==> src/rtl/cdc_pkg.sv <==
// Shared encodings for the CDC transmit arbiter: FSM states and requester indices.
package cdc_pkg;

  typedef enum logic [1:0] {
    ST_IDLE    = 2'd0,
    ST_WAIT_HI = 2'd1,
    ST_WAIT_LO = 2'd2
  } state_t;

  localparam logic REQ0 = 1'b0;
  localparam logic REQ1 = 1'b1;

endpackage

==> src/rtl/bit_sync.sv <==
// Multi-flop level synchronizer; every bit passes through NUM_STAGES flops.
module bit_sync #(
  parameter int NUM_STAGES = 2,
  parameter int BUS_WIDTH  = 1
) (
  input  logic                 i_clk,
  input  logic                 i_rst_n,
  input  logic [BUS_WIDTH-1:0] i_d,
  output logic [BUS_WIDTH-1:0] o_q
);

  logic [NUM_STAGES-1:0][BUS_WIDTH-1:0] r_sync;

  always_ff @(posedge i_clk or negedge i_rst_n) begin
    if (!i_rst_n) r_sync <= '0;
    else          r_sync <= {r_sync[NUM_STAGES-2:0], i_d};
  end

  assign o_q = r_sync[NUM_STAGES-1];

endmodule

==> src/rtl/cdc_tx_arbiter.sv <==
// Round-robin source-side controller sharing one CDC data channel between two
// requesters; 4-phase handshake on a level enable with optional ack timeout.
module cdc_tx_arbiter
  import cdc_pkg::*;
#(
  parameter int BUS_WIDTH  = 8,
  parameter int ACK_STAGES = 2,
  parameter int TIMEOUT    = 255
) (
  input  logic                 CLK,
  input  logic                 RST,
  input  logic                 req0,
  input  logic [BUS_WIDTH-1:0] data0,
  input  logic                 req1,
  input  logic [BUS_WIDTH-1:0] data1,
  input  logic                 tx_ack_async,
  output logic                 gnt0,
  output logic                 gnt1,
  output logic                 done0,
  output logic                 done1,
  output logic [BUS_WIDTH-1:0] tx_bus,
  output logic                 tx_valid,
  output logic                 timeout_err,
  output logic                 busy
);

  localparam int             CW      = (TIMEOUT < 1) ? 1 : $clog2(TIMEOUT + 1);
  localparam logic [CW-1:0]  TO_LAST = CW'((TIMEOUT < 1) ? 0 : TIMEOUT - 1);

  state_t                r_state, w_state;
  logic [BUS_WIDTH-1:0]  r_bus, w_bus;
  logic                  r_valid, w_valid;
  logic [1:0]            r_gnt, w_gnt;
  logic [1:0]            r_done, w_done;
  logic                  r_to, w_to;
  logic                  r_last, w_last;
  logic [CW-1:0]         r_cnt, w_cnt;
  logic                  w_ack;
  logic                  w_sel;

  bit_sync #(.NUM_STAGES(ACK_STAGES), .BUS_WIDTH(1)) u_ack_sync (
    .i_clk   (CLK),
    .i_rst_n (RST),
    .i_d     (tx_ack_async),
    .o_q     (w_ack)
  );

  // Lone requester wins outright; on contention the one not served last wins.
  assign w_sel = (req0 & req1) ? ~r_last : (req1 ? REQ1 : REQ0);

  always_comb begin
    w_state = r_state;
    w_bus   = r_bus;
    w_valid = r_valid;
    w_gnt   = '0;
    w_done  = '0;
    w_to    = 1'b0;
    w_last  = r_last;
    w_cnt   = r_cnt;
    case (r_state)
      ST_IDLE: begin
        if (!w_ack && (req0 | req1)) begin
          w_bus        = (w_sel == REQ1) ? data1 : data0;
          w_valid      = 1'b1;
          w_gnt[w_sel] = 1'b1;
          w_last       = w_sel;
          w_cnt        = '0;
          w_state      = ST_WAIT_HI;
        end
      end
      ST_WAIT_HI: begin
        // Ack is checked first so it wins a same-cycle collision with timeout.
        if (w_ack) begin
          w_valid         = 1'b0;
          w_done[r_last]  = 1'b1;
          w_state         = ST_WAIT_LO;
        end else if ((TIMEOUT != 0) && (r_cnt == TO_LAST)) begin
          w_valid = 1'b0;
          w_to    = 1'b1;
          w_state = ST_WAIT_LO;
        end else if (r_cnt != {CW{1'b1}}) begin
          w_cnt = r_cnt + 1'b1;
        end
      end
      ST_WAIT_LO: begin
        if (!w_ack) w_state = ST_IDLE;
      end
      default: w_state = ST_IDLE;
    endcase
  end

  always_ff @(posedge CLK or negedge RST) begin
    if (!RST) begin
      r_state <= ST_IDLE;
      r_bus   <= '0;
      r_valid <= 1'b0;
      r_gnt   <= '0;
      r_done  <= '0;
      r_to    <= 1'b0;
      r_last  <= REQ1;
      r_cnt   <= '0;
    end else begin
      r_state <= w_state;
      r_bus   <= w_bus;
      r_valid <= w_valid;
      r_gnt   <= w_gnt;
      r_done  <= w_done;
      r_to    <= w_to;
      r_last  <= w_last;
      r_cnt   <= w_cnt;
    end
  end

  assign gnt0        = r_gnt[REQ0];
  assign gnt1        = r_gnt[REQ1];
  assign done0       = r_done[REQ0];
  assign done1       = r_done[REQ1];
  assign tx_bus      = r_bus;
  assign tx_valid    = r_valid;
  assign timeout_err = r_to;
  assign busy        = (r_state != ST_IDLE);

endmodule
==> config.mk <==
export PLATFORM = asap7
export DESIGN_NAME = cdc_tx_arbiter
export DESIGN_NICKNAME = d
export VERILOG_FILES = /design/src/rtl/cdc_pkg.sv /design/src/rtl/bit_sync.sv /design/src/rtl/cdc_tx_arbiter.sv
export SDC_FILE = /design/constraint.sdc
export NUM_CORES = 1
export LEC_CHECK = 0
export BUFFER_PORTS_ARGS = -buffer_cell BUFx2_ASAP7_75t_R
export CAP_MARGIN = 15
export CELL_PAD_IN_SITES_DETAIL_PLACEMENT = 0
export CELL_PAD_IN_SITES_GLOBAL_PLACEMENT = 1
export CORE_MARGIN = 1.5
export CORE_UTILIZATION = 47
export CORNER = BC
export CTS_BUF_LIST = BUFx8_ASAP7_75t_R BUFx16f_ASAP7_75t_R
export DETAILED_ROUTE_END_ITERATION = 8
export PLACE_DENSITY = 0.85
export SLEW_MARGIN = 20
export SYNTH_ARGS = -nofsm -noshare
export SYNTH_HDL_FRONTEND = slang
export SYNTH_SLANG_ARGS = --single-unit
==> constraint.sdc <==
# times in ps, capacitances in fF
create_clock -name CLK -period 305 [get_ports CLK]
set_input_delay 30.5 -clock CLK [delete_from_list [all_inputs] [get_ports CLK]]
set_output_delay 30.5 -clock CLK [all_outputs]
set_load 1 [all_outputs]
Word level (Yosys, flattened, before mapping). Cells that the tools add are included.

Add/subtract/negate cells: 1. Order comparisons: 4. Eq/ne operators: 10. Multiplexer cells: 28. Bitwise operators: 3. Reductions and logical operators: 11.

Operators by type and width (count): two-way mux 8 bit (5); two-way mux 2 bit (8); case mux 8 bit (2 select lines) (1); two-way mux 1 bit (10); inequality test 2 bit, second input constant (5); adder 8 x 1 -> 8 bit, second input constant (1); == test 8 bit, second input constant (1); inequality test 8 bit, second input constant (1); case mux 2 bit (3 select lines) (1); AND reduction 3 bit (2); AND reduction 5 bit (1); < comparator 1 x 2 -> 1 bit, second input constant (2); nonzero test 2 bit (2); logical AND 1 bit (3); inequality test 3 x 2 -> 1 bit, second input constant (1); demux 1 bit (select 1 bit) (2); == test 2 x 1 -> 1 bit, second input constant (1); == test 2 bit, second input constant (1); greater-or-equal comparator 1 bit, second input constant (2); zero test 2 bit (1); case mux 1 bit (2 select lines) (1); AND reduction 2 bit (1); bitwise AND 1 bit (1); zero test 1 bit (1); other kinds (2) (2).

Register bits: 27. Bits of input ports: 21. Output and inout port bits: 15. Logic and storage cells: 67.

Logic depth before layout (Yosys ltp). Gate-level depths: netlist of run 1.

Depth after elaboration: 8. Depth in mapped cells: 6. Gate-level depth less buffers: 4.

By module. Synthesis of run 1 repeated with hierarchy kept, for this count alone.

Cells, all modules: 147. Area total of the unflattened synthesis: 20.310 um^2.

By module, submodules not included: cdc_tx_arbiter (times used 1, cells an instance 142, area each 19.362 um^2, sequential area each 9.477 um^2); bit_sync (times used 1, cells an instance 5, area each 0.948 um^2, sequential area each 0.758 um^2).

Worst setup path before layout of run 1. Ideal clock, no wire load.

Path kind: register to register. From: register r_cnt[1]. To: register r_cnt[1]. Setup time: 14.8 ps. Arrival: 163.2 ps. Data required time: 290.2 ps. Setup slack: 127.0 ps. Stages on the path, launching flop included: 5. Path buffers: 0. Clock period less this slack: 178.0 ps. Cells stage by stage: DFFASRHQNx1 OR4x2 OR4x2 NAND2x1 AND3x2.

Cells in the longest elaborated chain, start to end: 5. Elaborated cells on any way between the ends: 10. Those cells by class: add/sub: 1; eq/ne: 4; mux: 4; reduce/logical: 1.

RTL lines: start: declaration (RTL line cdc_tx_arbiter.sv:37) `logic [CW-1:0] r_cnt, w_cnt;`; start signal: assignment (RTL line cdc_tx_arbiter.sv:110) `r_cnt <= w_cnt;`; adder 8 x 1 -> 8 bit (RTL line cdc_tx_arbiter.sv:82) `w_cnt = r_cnt + 1'b1;`; two-way mux 8 bit (RTL line cdc_tx_arbiter.sv:81) `end else if (r_cnt != {CW{1'b1}}) begin`; two-way mux 8 bit (RTL line cdc_tx_arbiter.sv:77) `end else if ((TIMEOUT != 0) && (r_cnt == TO_LAST)) begin`; two-way mux 8 bit (RTL line cdc_tx_arbiter.sv:73) `if (w_ack) begin`; case mux 8 bit (2 select lines) (RTL line cdc_tx_arbiter.sv:60) `case (r_state)`.

Parallel ways exist; a longest one is shown, timed or not. The select of a mux whose other input is x is not followed. A chain may end at the register's enable or synchronous reset.

Worst setup path after layout of run 1.
From: register r_state[0]. To: register r_cnt[3].

Cells in the longest elaborated chain, start to end: 3. Elaborated cells on any way between the ends: 9. Those cells by class: eq/ne: 5; mux: 1; reduce/logical: 3.

RTL lines: start: declaration (RTL line cdc_tx_arbiter.sv:30) `state_t r_state, w_state;`; start signal: assignment (RTL line cdc_tx_arbiter.sv:103) `r_state <= w_state;`; == test 2 x 1 -> 1 bit / zero test 2 bit (equally long branches) (RTL line cdc_tx_arbiter.sv:60); inequality test 2 bit (no line) / nonzero test 2 bit (equally long branches); AND reduction 5 bit (no line).

Parallel ways exist; a longest one is shown, timed or not.

==> reports/qor.log, run 1 <==
qor: synthesis.syn-mean-instance-area 0.1471 um2
qor: sta.worst_slack 112.2 ps
qor: critical_path.critical_setup_path_class reg2reg
qor: drt.drtIter0Drc 31
qor: synthesis.synth_comb_area_leader compound AO/OA/AOI/OAI gates
qor: critical_path.critPathCaptureType flip-flop
qor: synthesis.synth-seq-cells 27
qor: sta.layout_worst_path_cycle_share 63.21%
qor: floorplanning.floorplan.initialDensity 48.88%
qor: synthesis.mappedNetlistArea 21.04 um2
qor: cells_and_area.antenna-diode-count 0
qor: cells_and_area.syn_to_final_growth 25.64%
qor: power_and_ir_drop.peakVddDrop 4390 uV
qor: critical_path.startpoint_class flip-flop
qor: sta.fmaxAchievable 5187 MHz
qor: clock_tree.cts.sink_count 27
qor: drt.firstDrtPassIters 2
qor: sta.slew_at_the_pin_with_the_worst_max_slew_slack 91.88 ps
qor: clock_tree.clkSlewWorstSetupHoldPaths 17 ps
qor: drt.viasPerCell 5.984
qor: critical_path.critical_path.cell_chain AND3x1, NAND2x2, AND2x2, AO32x1
qor: synthesis.synth_async_reset_ratio 100.0%
qor: synthesis.synth_top_area_cells DFFASRHQNx1_ASAP7_75t_R (49%), AOI211x1_ASAP7_75t_R (6.7%), INVx1_ASAP7_75t_R (6.4%)
qor: cells_and_area.post_layout_nonfiller_instances 252
qor: power_and_ir_drop.leakage 11.32 nW
qor: sta.hold_viol_final 0
qor: critical_path.timing.critical_path.fanout_max 24
qor: synthesis.area_fraction_in_compound_gates_after_synthesis 25.99%
qor: hold_path.timing.hold.worst.class in2async
qor: synthesis.synth.yosys.warnings 1
qor: synthesis.adder_cell_area_share_of_the_yosys_netlist 0%
qor: critical_path.timing.critical_path.required 328 ps
qor: sta.finalMaxSlewViolations 0
qor: synthesis.synthDominantAreaCellType DFFASRHQNx1_ASAP7_75t_R
qor: critical_path.critPathSlowestCell DFFASRHQNx1_ASAP7_75t_R
qor: synthesis.sequential_share_of_the_synthesized_area 48.65%
qor: sta.relSlewSlack 71.29%
qor: clock_tree.clock_tree.root_cell BUFx8_ASAP7_75t_R
qor: drt.vias_after_detailed_routing 1508
qor: place.detailedPlacementHpwl 327.7 um
qor: power_and_ir_drop.p_per_area 16620 nW/um2
qor: synthesis.synthDistinctLibCells 30
qor: grt.largest_net_degree_at_the_start_of_global_routing 28
qor: run.drv_cap 0
qor: clock_tree.htree_levels 1
qor: floorplanning.io-pin-count 36
qor: sta.grt_setup_unrepaired false
qor: drt.wl 401 um
qor: synthesis.netlist.area_leader.share 48.65%
qor: critical_path.worst_ep_arrival_time 216 ps
qor: clock_tree.insertion_delay 36 ps
qor: cells_and_area.nNetsFinal 226
qor: grt.grt_pass1_wl 648 um
qor: floorplanning.die_width 9.690 um
qor: clock_tree.post_cts_resize_count 0
qor: sta.finalSetupViolCount 0
qor: place.place_worst_setup_slack 120.0 ps
qor: floorplanning.floorplan.die_area 93.90 um2
qor: place.port_buffers 35
qor: cells_and_area.final_layout_size_suffix_gt1_share 33.82%
qor: drt.ant_nets 0
qor: place.placed_cells 247
qor: grt.grt_use_total 5.158%
qor: drt.route.detailed.drc 0
qor: floorplanning.floorplan.rows 24
qor: drt.detail_route.wl_per_cell 1.591 um
qor: synthesis.synth-simple-area-share 16.91%
qor: synthesis.synthFlopType DFFASRHQNx1_ASAP7_75t_R
qor: synthesis.synth_xor_xnor_area_share 0%
qor: outcome.outcome finished clean
qor: grt.global_route.overflow_total 0
qor: clock_tree.cts_setup_buffers 0
qor: sta.fin_setup_tns 0 ps
qor: place.place_congestion 0.5085
qor: clock_tree.cts_tree built
qor: floorplanning.design.core.area 43.04 um2
qor: sta.fin_skew 3.144 ps
qor: clock_tree.tritoncts.num_buffers 3
qor: critical_path.worst_path_largest_cell_delay 61 ps
qor: synthesis.cell_count_after_synthesis 143
qor: grt.first_global_vias 1388
qor: floorplanning.chip_height 9.690 um
qor: sta.period_minus_slack 192.8 ps
qor: clock_tree.worst_case_clock_buffer_depth 2
## path summary, 6_finish.rpt
kind                                                startpoint                             end  slack (ps)  depth (start not counted)
worst min-delay path                                       RST           timeout_err$_DFF_PN0_           5                          1
worst max-delay path                    r_state[0]$_DFFE_PN0P_            r_cnt[3]$_DFFE_PN0P_         112                          4
min in group CLK                                  tx_ack_async  u_ack_sync.r_sync[0]$_DFF_PN0_           5                          2
worst max register to register          r_state[0]$_DFFE_PN0P_            r_cnt[3]$_DFFE_PN0P_         112                          4
max in group asynchronous                                  RST              r_last$_DFFE_PN1P_         258                          1
worst min register to register  u_ack_sync.r_sync[0]$_DFF_PN0_        u_ack_sync.o_q$_DFF_PN0_          32                          1
## critical path, delay by kind of cell (launching register included)
family,cells,cell delay (ps)
AND/OR/NAND/NOR,3,92
flip-flops,1,61
AO/OA/AOI/OAI,1,18
## metrics by stage
step / instance area, um2 / total power [mW] / hold WS, ps / util [%]
after global placement: 25.75 / 0.3515 / 31.66 / 59.82
after CTS: 26.43 / 0.4426 / 4.880 / 61.42
after global routing: 26.43 / 0.4563 / 2.566 / 61.42
final: 26.43 / 0.4394 / 4.668 / 61.42
after floorplan: 22.18 / 0.3079 / 4.708 / -
after detailed placement: 25.75 / 0.3535 / 31.29 / 59.82
## logic make-up after synthesis
family	after synthesis
other	1
AOI/OAI and AO/OA	43
buffers and inverters	36
DFF	27
and+or+nand+nor	36
## Yosys cell counts (2+ instances only)
library cell,n
AOI21x1_ASAP7_75t_R,9
NOR2x1_ASAP7_75t_R,4
OAI21x1_ASAP7_75t_R,3
AOI211x1_ASAP7_75t_R,8
AND2x2_ASAP7_75t_R,6
INVx1_ASAP7_75t_R,31
DFFASRHQNx1_ASAP7_75t_R,27
AND3x1_ASAP7_75t_R,7
OA211x2_ASAP7_75t_R,10
OR3x1_ASAP7_75t_R,2
AO21x1_ASAP7_75t_R,5
NAND2x1_ASAP7_75t_R,3
AO32x1_ASAP7_75t_R,2
OR4x2_ASAP7_75t_R,2
AND4x2_ASAP7_75t_R,2
BUFx2_ASAP7_75t_R,4
AOI22x1_ASAP7_75t_R,2
OA21x2_ASAP7_75t_R,3
OR5x1_ASAP7_75t_R,2
## cell usage in the layout (no fill, tap or decap), types with 2 or more instances in the layout
cell type,n
DFFASRHQNx1_ASAP7_75t_R,27
AND4x2_ASAP7_75t_R,2
AND3x1_ASAP7_75t_R,7
OA21x2_ASAP7_75t_R,3
NAND2x1_ASAP7_75t_R,3
OR5x1_ASAP7_75t_R,2
BUFx8_ASAP7_75t_R,3
BUFx2_ASAP7_75t_R,36
AOI22x1_ASAP7_75t_R,2
NOR2x1_ASAP7_75t_R,4
INVx1_ASAP7_75t_R,31
TIEHIx1_ASAP7_75t_R,27
OAI21x1_ASAP7_75t_R,3
OA211x2_ASAP7_75t_R,10
AO32x1_ASAP7_75t_R,2
AND2x2_ASAP7_75t_R,6
AOI211x1_ASAP7_75t_R,8
AOI21x1_ASAP7_75t_R,9
OR3x1_ASAP7_75t_R,2
OR4x2_ASAP7_75t_R,2
AO21x1_ASAP7_75t_R,5
## area by class of cell
class,count,area [um2]
Inverter,31,1.356
Clock buffer,3,0.5249
Timing Repair Buffer,36,2.624
Tap cell,48,1.400
Multi-Input combinational cell,79,9.025
Clock inverter,1,0.08748
Sequential cell,27,10.24
Fill cell,230,16.61
Tie cell,27,1.181
## registers in the layout (all words and copies together) (netlist names)
| name | count |
|---|---|
| r_cnt | 8 |
| tx_bus | 8 |
| r_done | 2 |
| r_gnt | 2 |
| r_state | 2 |
| r_last | 1 |
| timeout_err | 1 |
| tx_valid | 1 |
| u_ack_sync.o_q | 1 |
| u_ack_sync.r_sync | 1 |
## routing by layer
metal	wire length (um)	GRT usage, %	vias to the layer above
M7	0	0	-
M6	0	0	0
M5	32	3.080	0
M4	31	1.551	30
M3	193	9.726	96
M2	144	10.97	797
M1	-	-	585
## timing repair
action	CTS	global route
hold buffers	1	0
hold endpoints to repair	1	0
endpoints found under the setup margin	0	0
## where the power goes
part           internal, mW  leakage (nW)  switching (mW)
Clock                0.0469         0.522          0.0430
Sequential            0.160          3.02          0.0414
Combinational        0.0732          7.79          0.0744
(Power assumes the default switching activity.)
==> run 2: changes to the inputs <==
--- a/config.mk
+++ b/config.mk
@@ -10,11 +10,11 @@
 export CELL_PAD_IN_SITES_DETAIL_PLACEMENT = 0
 export CELL_PAD_IN_SITES_GLOBAL_PLACEMENT = 1
 export CORE_MARGIN = 1.5
-export CORE_UTILIZATION = 47
+export CORE_UTILIZATION = 39
 export CORNER = BC
 export CTS_BUF_LIST = BUFx8_ASAP7_75t_R BUFx16f_ASAP7_75t_R
 export DETAILED_ROUTE_END_ITERATION = 8
-export PLACE_DENSITY = 0.85
+export PLACE_DENSITY = 0.76
 export SLEW_MARGIN = 20
 export SYNTH_ARGS = -nofsm -noshare
 export SYNTH_HDL_FRONTEND = slang
==> constraint.sdc (replaced) <==
# times in ps, capacitances in fF
create_clock -name CLK -period 174 [get_ports CLK]
set_input_delay 17.4 -clock CLK [delete_from_list [all_inputs] [get_ports CLK]]
set_output_delay 17.4 -clock CLK [all_outputs]
set_load 1 [all_outputs]
==> run 2 against run 1 <==
  * Power up 83%
  * Count of clock-buffer cells in the layout unchanged
  * Core utilization down 6.0 points
  * Highest routed layer unchanged
  * Via count up 8.9%
  * Register-to-register slack worse by 110 ps
==> reports/qor.log, run 2 (synthesized netlist as in run 1, its figures left out) <==
qor: sta.fin_setup_tns 0 ps
qor: grt.first_global_vias 1598
qor: critical_path.critical_setup_path_class reg2reg
qor: clock_tree.clkSlewWorstSetupHoldPaths 14 ps
qor: grt.largest_net_degree_at_the_start_of_global_routing 28
qor: drt.wl 421 um
qor: drt.viasPerCell 5.906
qor: cells_and_area.syn_to_final_growth 34.72%
qor: place.detailedPlacementHpwl 334.6 um
qor: critical_path.critPathCaptureType flip-flop
qor: critical_path.timing.critical_path.required 197 ps
qor: sta.slew_at_the_pin_with_the_worst_max_slew_slack 86.91 ps
qor: sta.layout_worst_path_cycle_share 98.57%
qor: critical_path.critical_path.cell_chain OR4x2, OR4x2, NAND2x1, AND3x2
qor: critical_path.crit_buf_inv 0
qor: hold_path.timing.hold.worst.class in2reg
qor: sta.timing.hold.ws 4.128 ps
qor: place.place_area 26.89 um2
qor: cells_and_area.nNetsFinal 248
qor: sta.fin_skew 2.351 ps
qor: drt.detail_route.wl_per_cell 1.514 um
qor: sta.period_minus_slack 171.5 ps
qor: power_and_ir_drop.peakVddDrop 6978 uV
qor: sta.finalMaxSlewViolations 0
qor: floorplanning.floorplan.die_area 107.0 um2
qor: critical_path.worst_path_most_repeated_cell OR4x2_ASAP7_75t_R
qor: clock_tree.tritoncts.num_buffers 3
qor: clock_tree.insertion_delay 36 ps
qor: sta.hold_viol_final 0
qor: place.port_buffers 35
qor: critical_path.critPathTopFamily simple AND/OR/NAND/NOR gates
qor: critical_path.critPathSlowestCell DFFASRHQNx1_ASAP7_75t_R
qor: sta.fmaxAchievable 5830 MHz
qor: power_and_ir_drop.total_power 0.8022 mW
qor: cells_and_area.final_layout_size_suffix_gt1_share 39.82%
qor: floorplanning.floorplan.initialDensity 41.11%
qor: critical_path.worst_path_largest_cell_delay 47 ps
qor: grt.global_route.overflow_total 0
qor: drt.firstDrtPassIters 2
qor: drt.route.detailed.drc 0
qor: outcome.outcome finished clean
qor: cells_and_area.antenna-diode-count 0
qor: floorplanning.design.core.area 51.18 um2
qor: cells_and_area.finish.instance_area 28.34 um2
qor: run.drv_cap 0
qor: place.placed_cells 262
qor: clock_tree.cts.sink_count 27
qor: grt.grt_use_total 4.767%
qor: sta.worst_slack 2.486 ps
qor: clock_tree.worst_case_clock_buffer_depth 2
qor: clock_tree.clock_tree.root_cell BUFx8_ASAP7_75t_R
qor: power_and_ir_drop.p_per_area 28300 nW/um2
qor: cells_and_area.post_layout_nonfiller_instances 278
qor: floorplanning.io-pin-count 36
qor: floorplanning.die_width 10.34 um
qor: critical_path.timing.critical_path.fanout_max 6
qor: drt.ant_nets 0
qor: power_and_ir_drop.leakage 13.09 nW
qor: cells_and_area.final_cell_mix BUFx2_ASAP7_75t_R (46), INVx1_ASAP7_75t_R (32), DFFASRHQNx1_ASAP7_75t_R (27), TIEHIx1_ASAP7_75t_R (27), BUFx3_ASAP7_75t_R (11)
qor: drt.drtIter0Drc 8
qor: clock_tree.post_cts_resize_count 0
qor: drt.vias_after_detailed_routing 1642
qor: sta.relSlewSlack 72.84%
qor: critical_path.startpoint_class flip-flop
qor: cells_and_area.commonest_non_fill_non_tap_cell_in_the_layout BUFx2_ASAP7_75t_R
qor: grt.grt_pass1_wl 681 um
qor: place.place_worst_setup_slack 2.878 ps
qor: floorplanning.chip_height 10.34 um
qor: critical_path.worst_ep_arrival_time 195 ps
qor: cells_and_area.finish.utilization 55.38%
qor: clock_tree.htree_levels 1
qor: place.place_congestion 0.5110
qor: floorplanning.floorplan.rows 26
qor: cells_and_area.n_fill_cell 276
qor: sta.finalSetupViolCount 0
qor: clock_tree.cts_tree built
-- run 2: repair_timing --
action / 4_1_cts / 5_1_grt
endpoints found under the setup margin: 0 / 1
setup buffers: 0 / 1
hold endpoints to repair: 35 / 0
hold buffers: 11 / 0
-- run 2: final cells by class --
cell class                      instances  area [um2]  share of cell area, %
Clock buffer                            3      0.5249                  1.852
Clock inverter                          1     0.04374                 0.1543
Inverter                               31       1.356                  4.784
Multi-Input combinational cell         79       9.025                  31.84
Sequential cell                        27       10.24                  36.11
Tap cell                               52       1.516                  5.350
Tie cell                               27       1.181                  4.167
Timing Repair Buffer                   58       4.461                  15.74
-- run 2: final timing paths --
check,endpoint,cells past startpoint,slack [ps],start
setup / recovery,r_cnt[1]$_DFFE_PN0P_,4,2,r_cnt[6]$_DFFE_PN0P_
hold / removal,u_ack_sync.r_sync[0]$_DFF_PN0_,3,4,tx_ack_async
setup reg to reg,r_cnt[1]$_DFFE_PN0P_,4,2,r_cnt[6]$_DFFE_PN0P_
hold reg to reg,u_ack_sync.o_q$_DFF_PN0_,1,31,u_ack_sync.r_sync[0]$_DFF_PN0_
max in group asynchronous,r_last$_DFFE_PN1P_,2,129,RST
min in group asynchronous,tx_bus[1]$_DFFE_PN0P_,2,5,RST
-- run 2: layer usage --
metal / global-route usage, % / routed length [um]
M2: 9.377 / 147
M3: 9.636 / 209
M4: 1.479 / 30
M5: 2.828 / 33
M6: 0 / 0
M7: 0 / 0
-- run 2: power breakdown --
part	switching, mW	internal (mW)	total, mW
sequential	0.0531	0.281	0.335
clock	0.0710	0.0800	0.151
combinational	0.158	0.159	0.317
-- run 2: worst reg2reg max path: stages, from the launching register on --
cell	delay, ps
DFFASRHQNx1_ASAP7_75t_R	47
OR4x2_ASAP7_75t_R	40
OR4x2_ASAP7_75t_R	41
NAND2x1_ASAP7_75t_R	11
AND3x2_ASAP7_75t_R	20
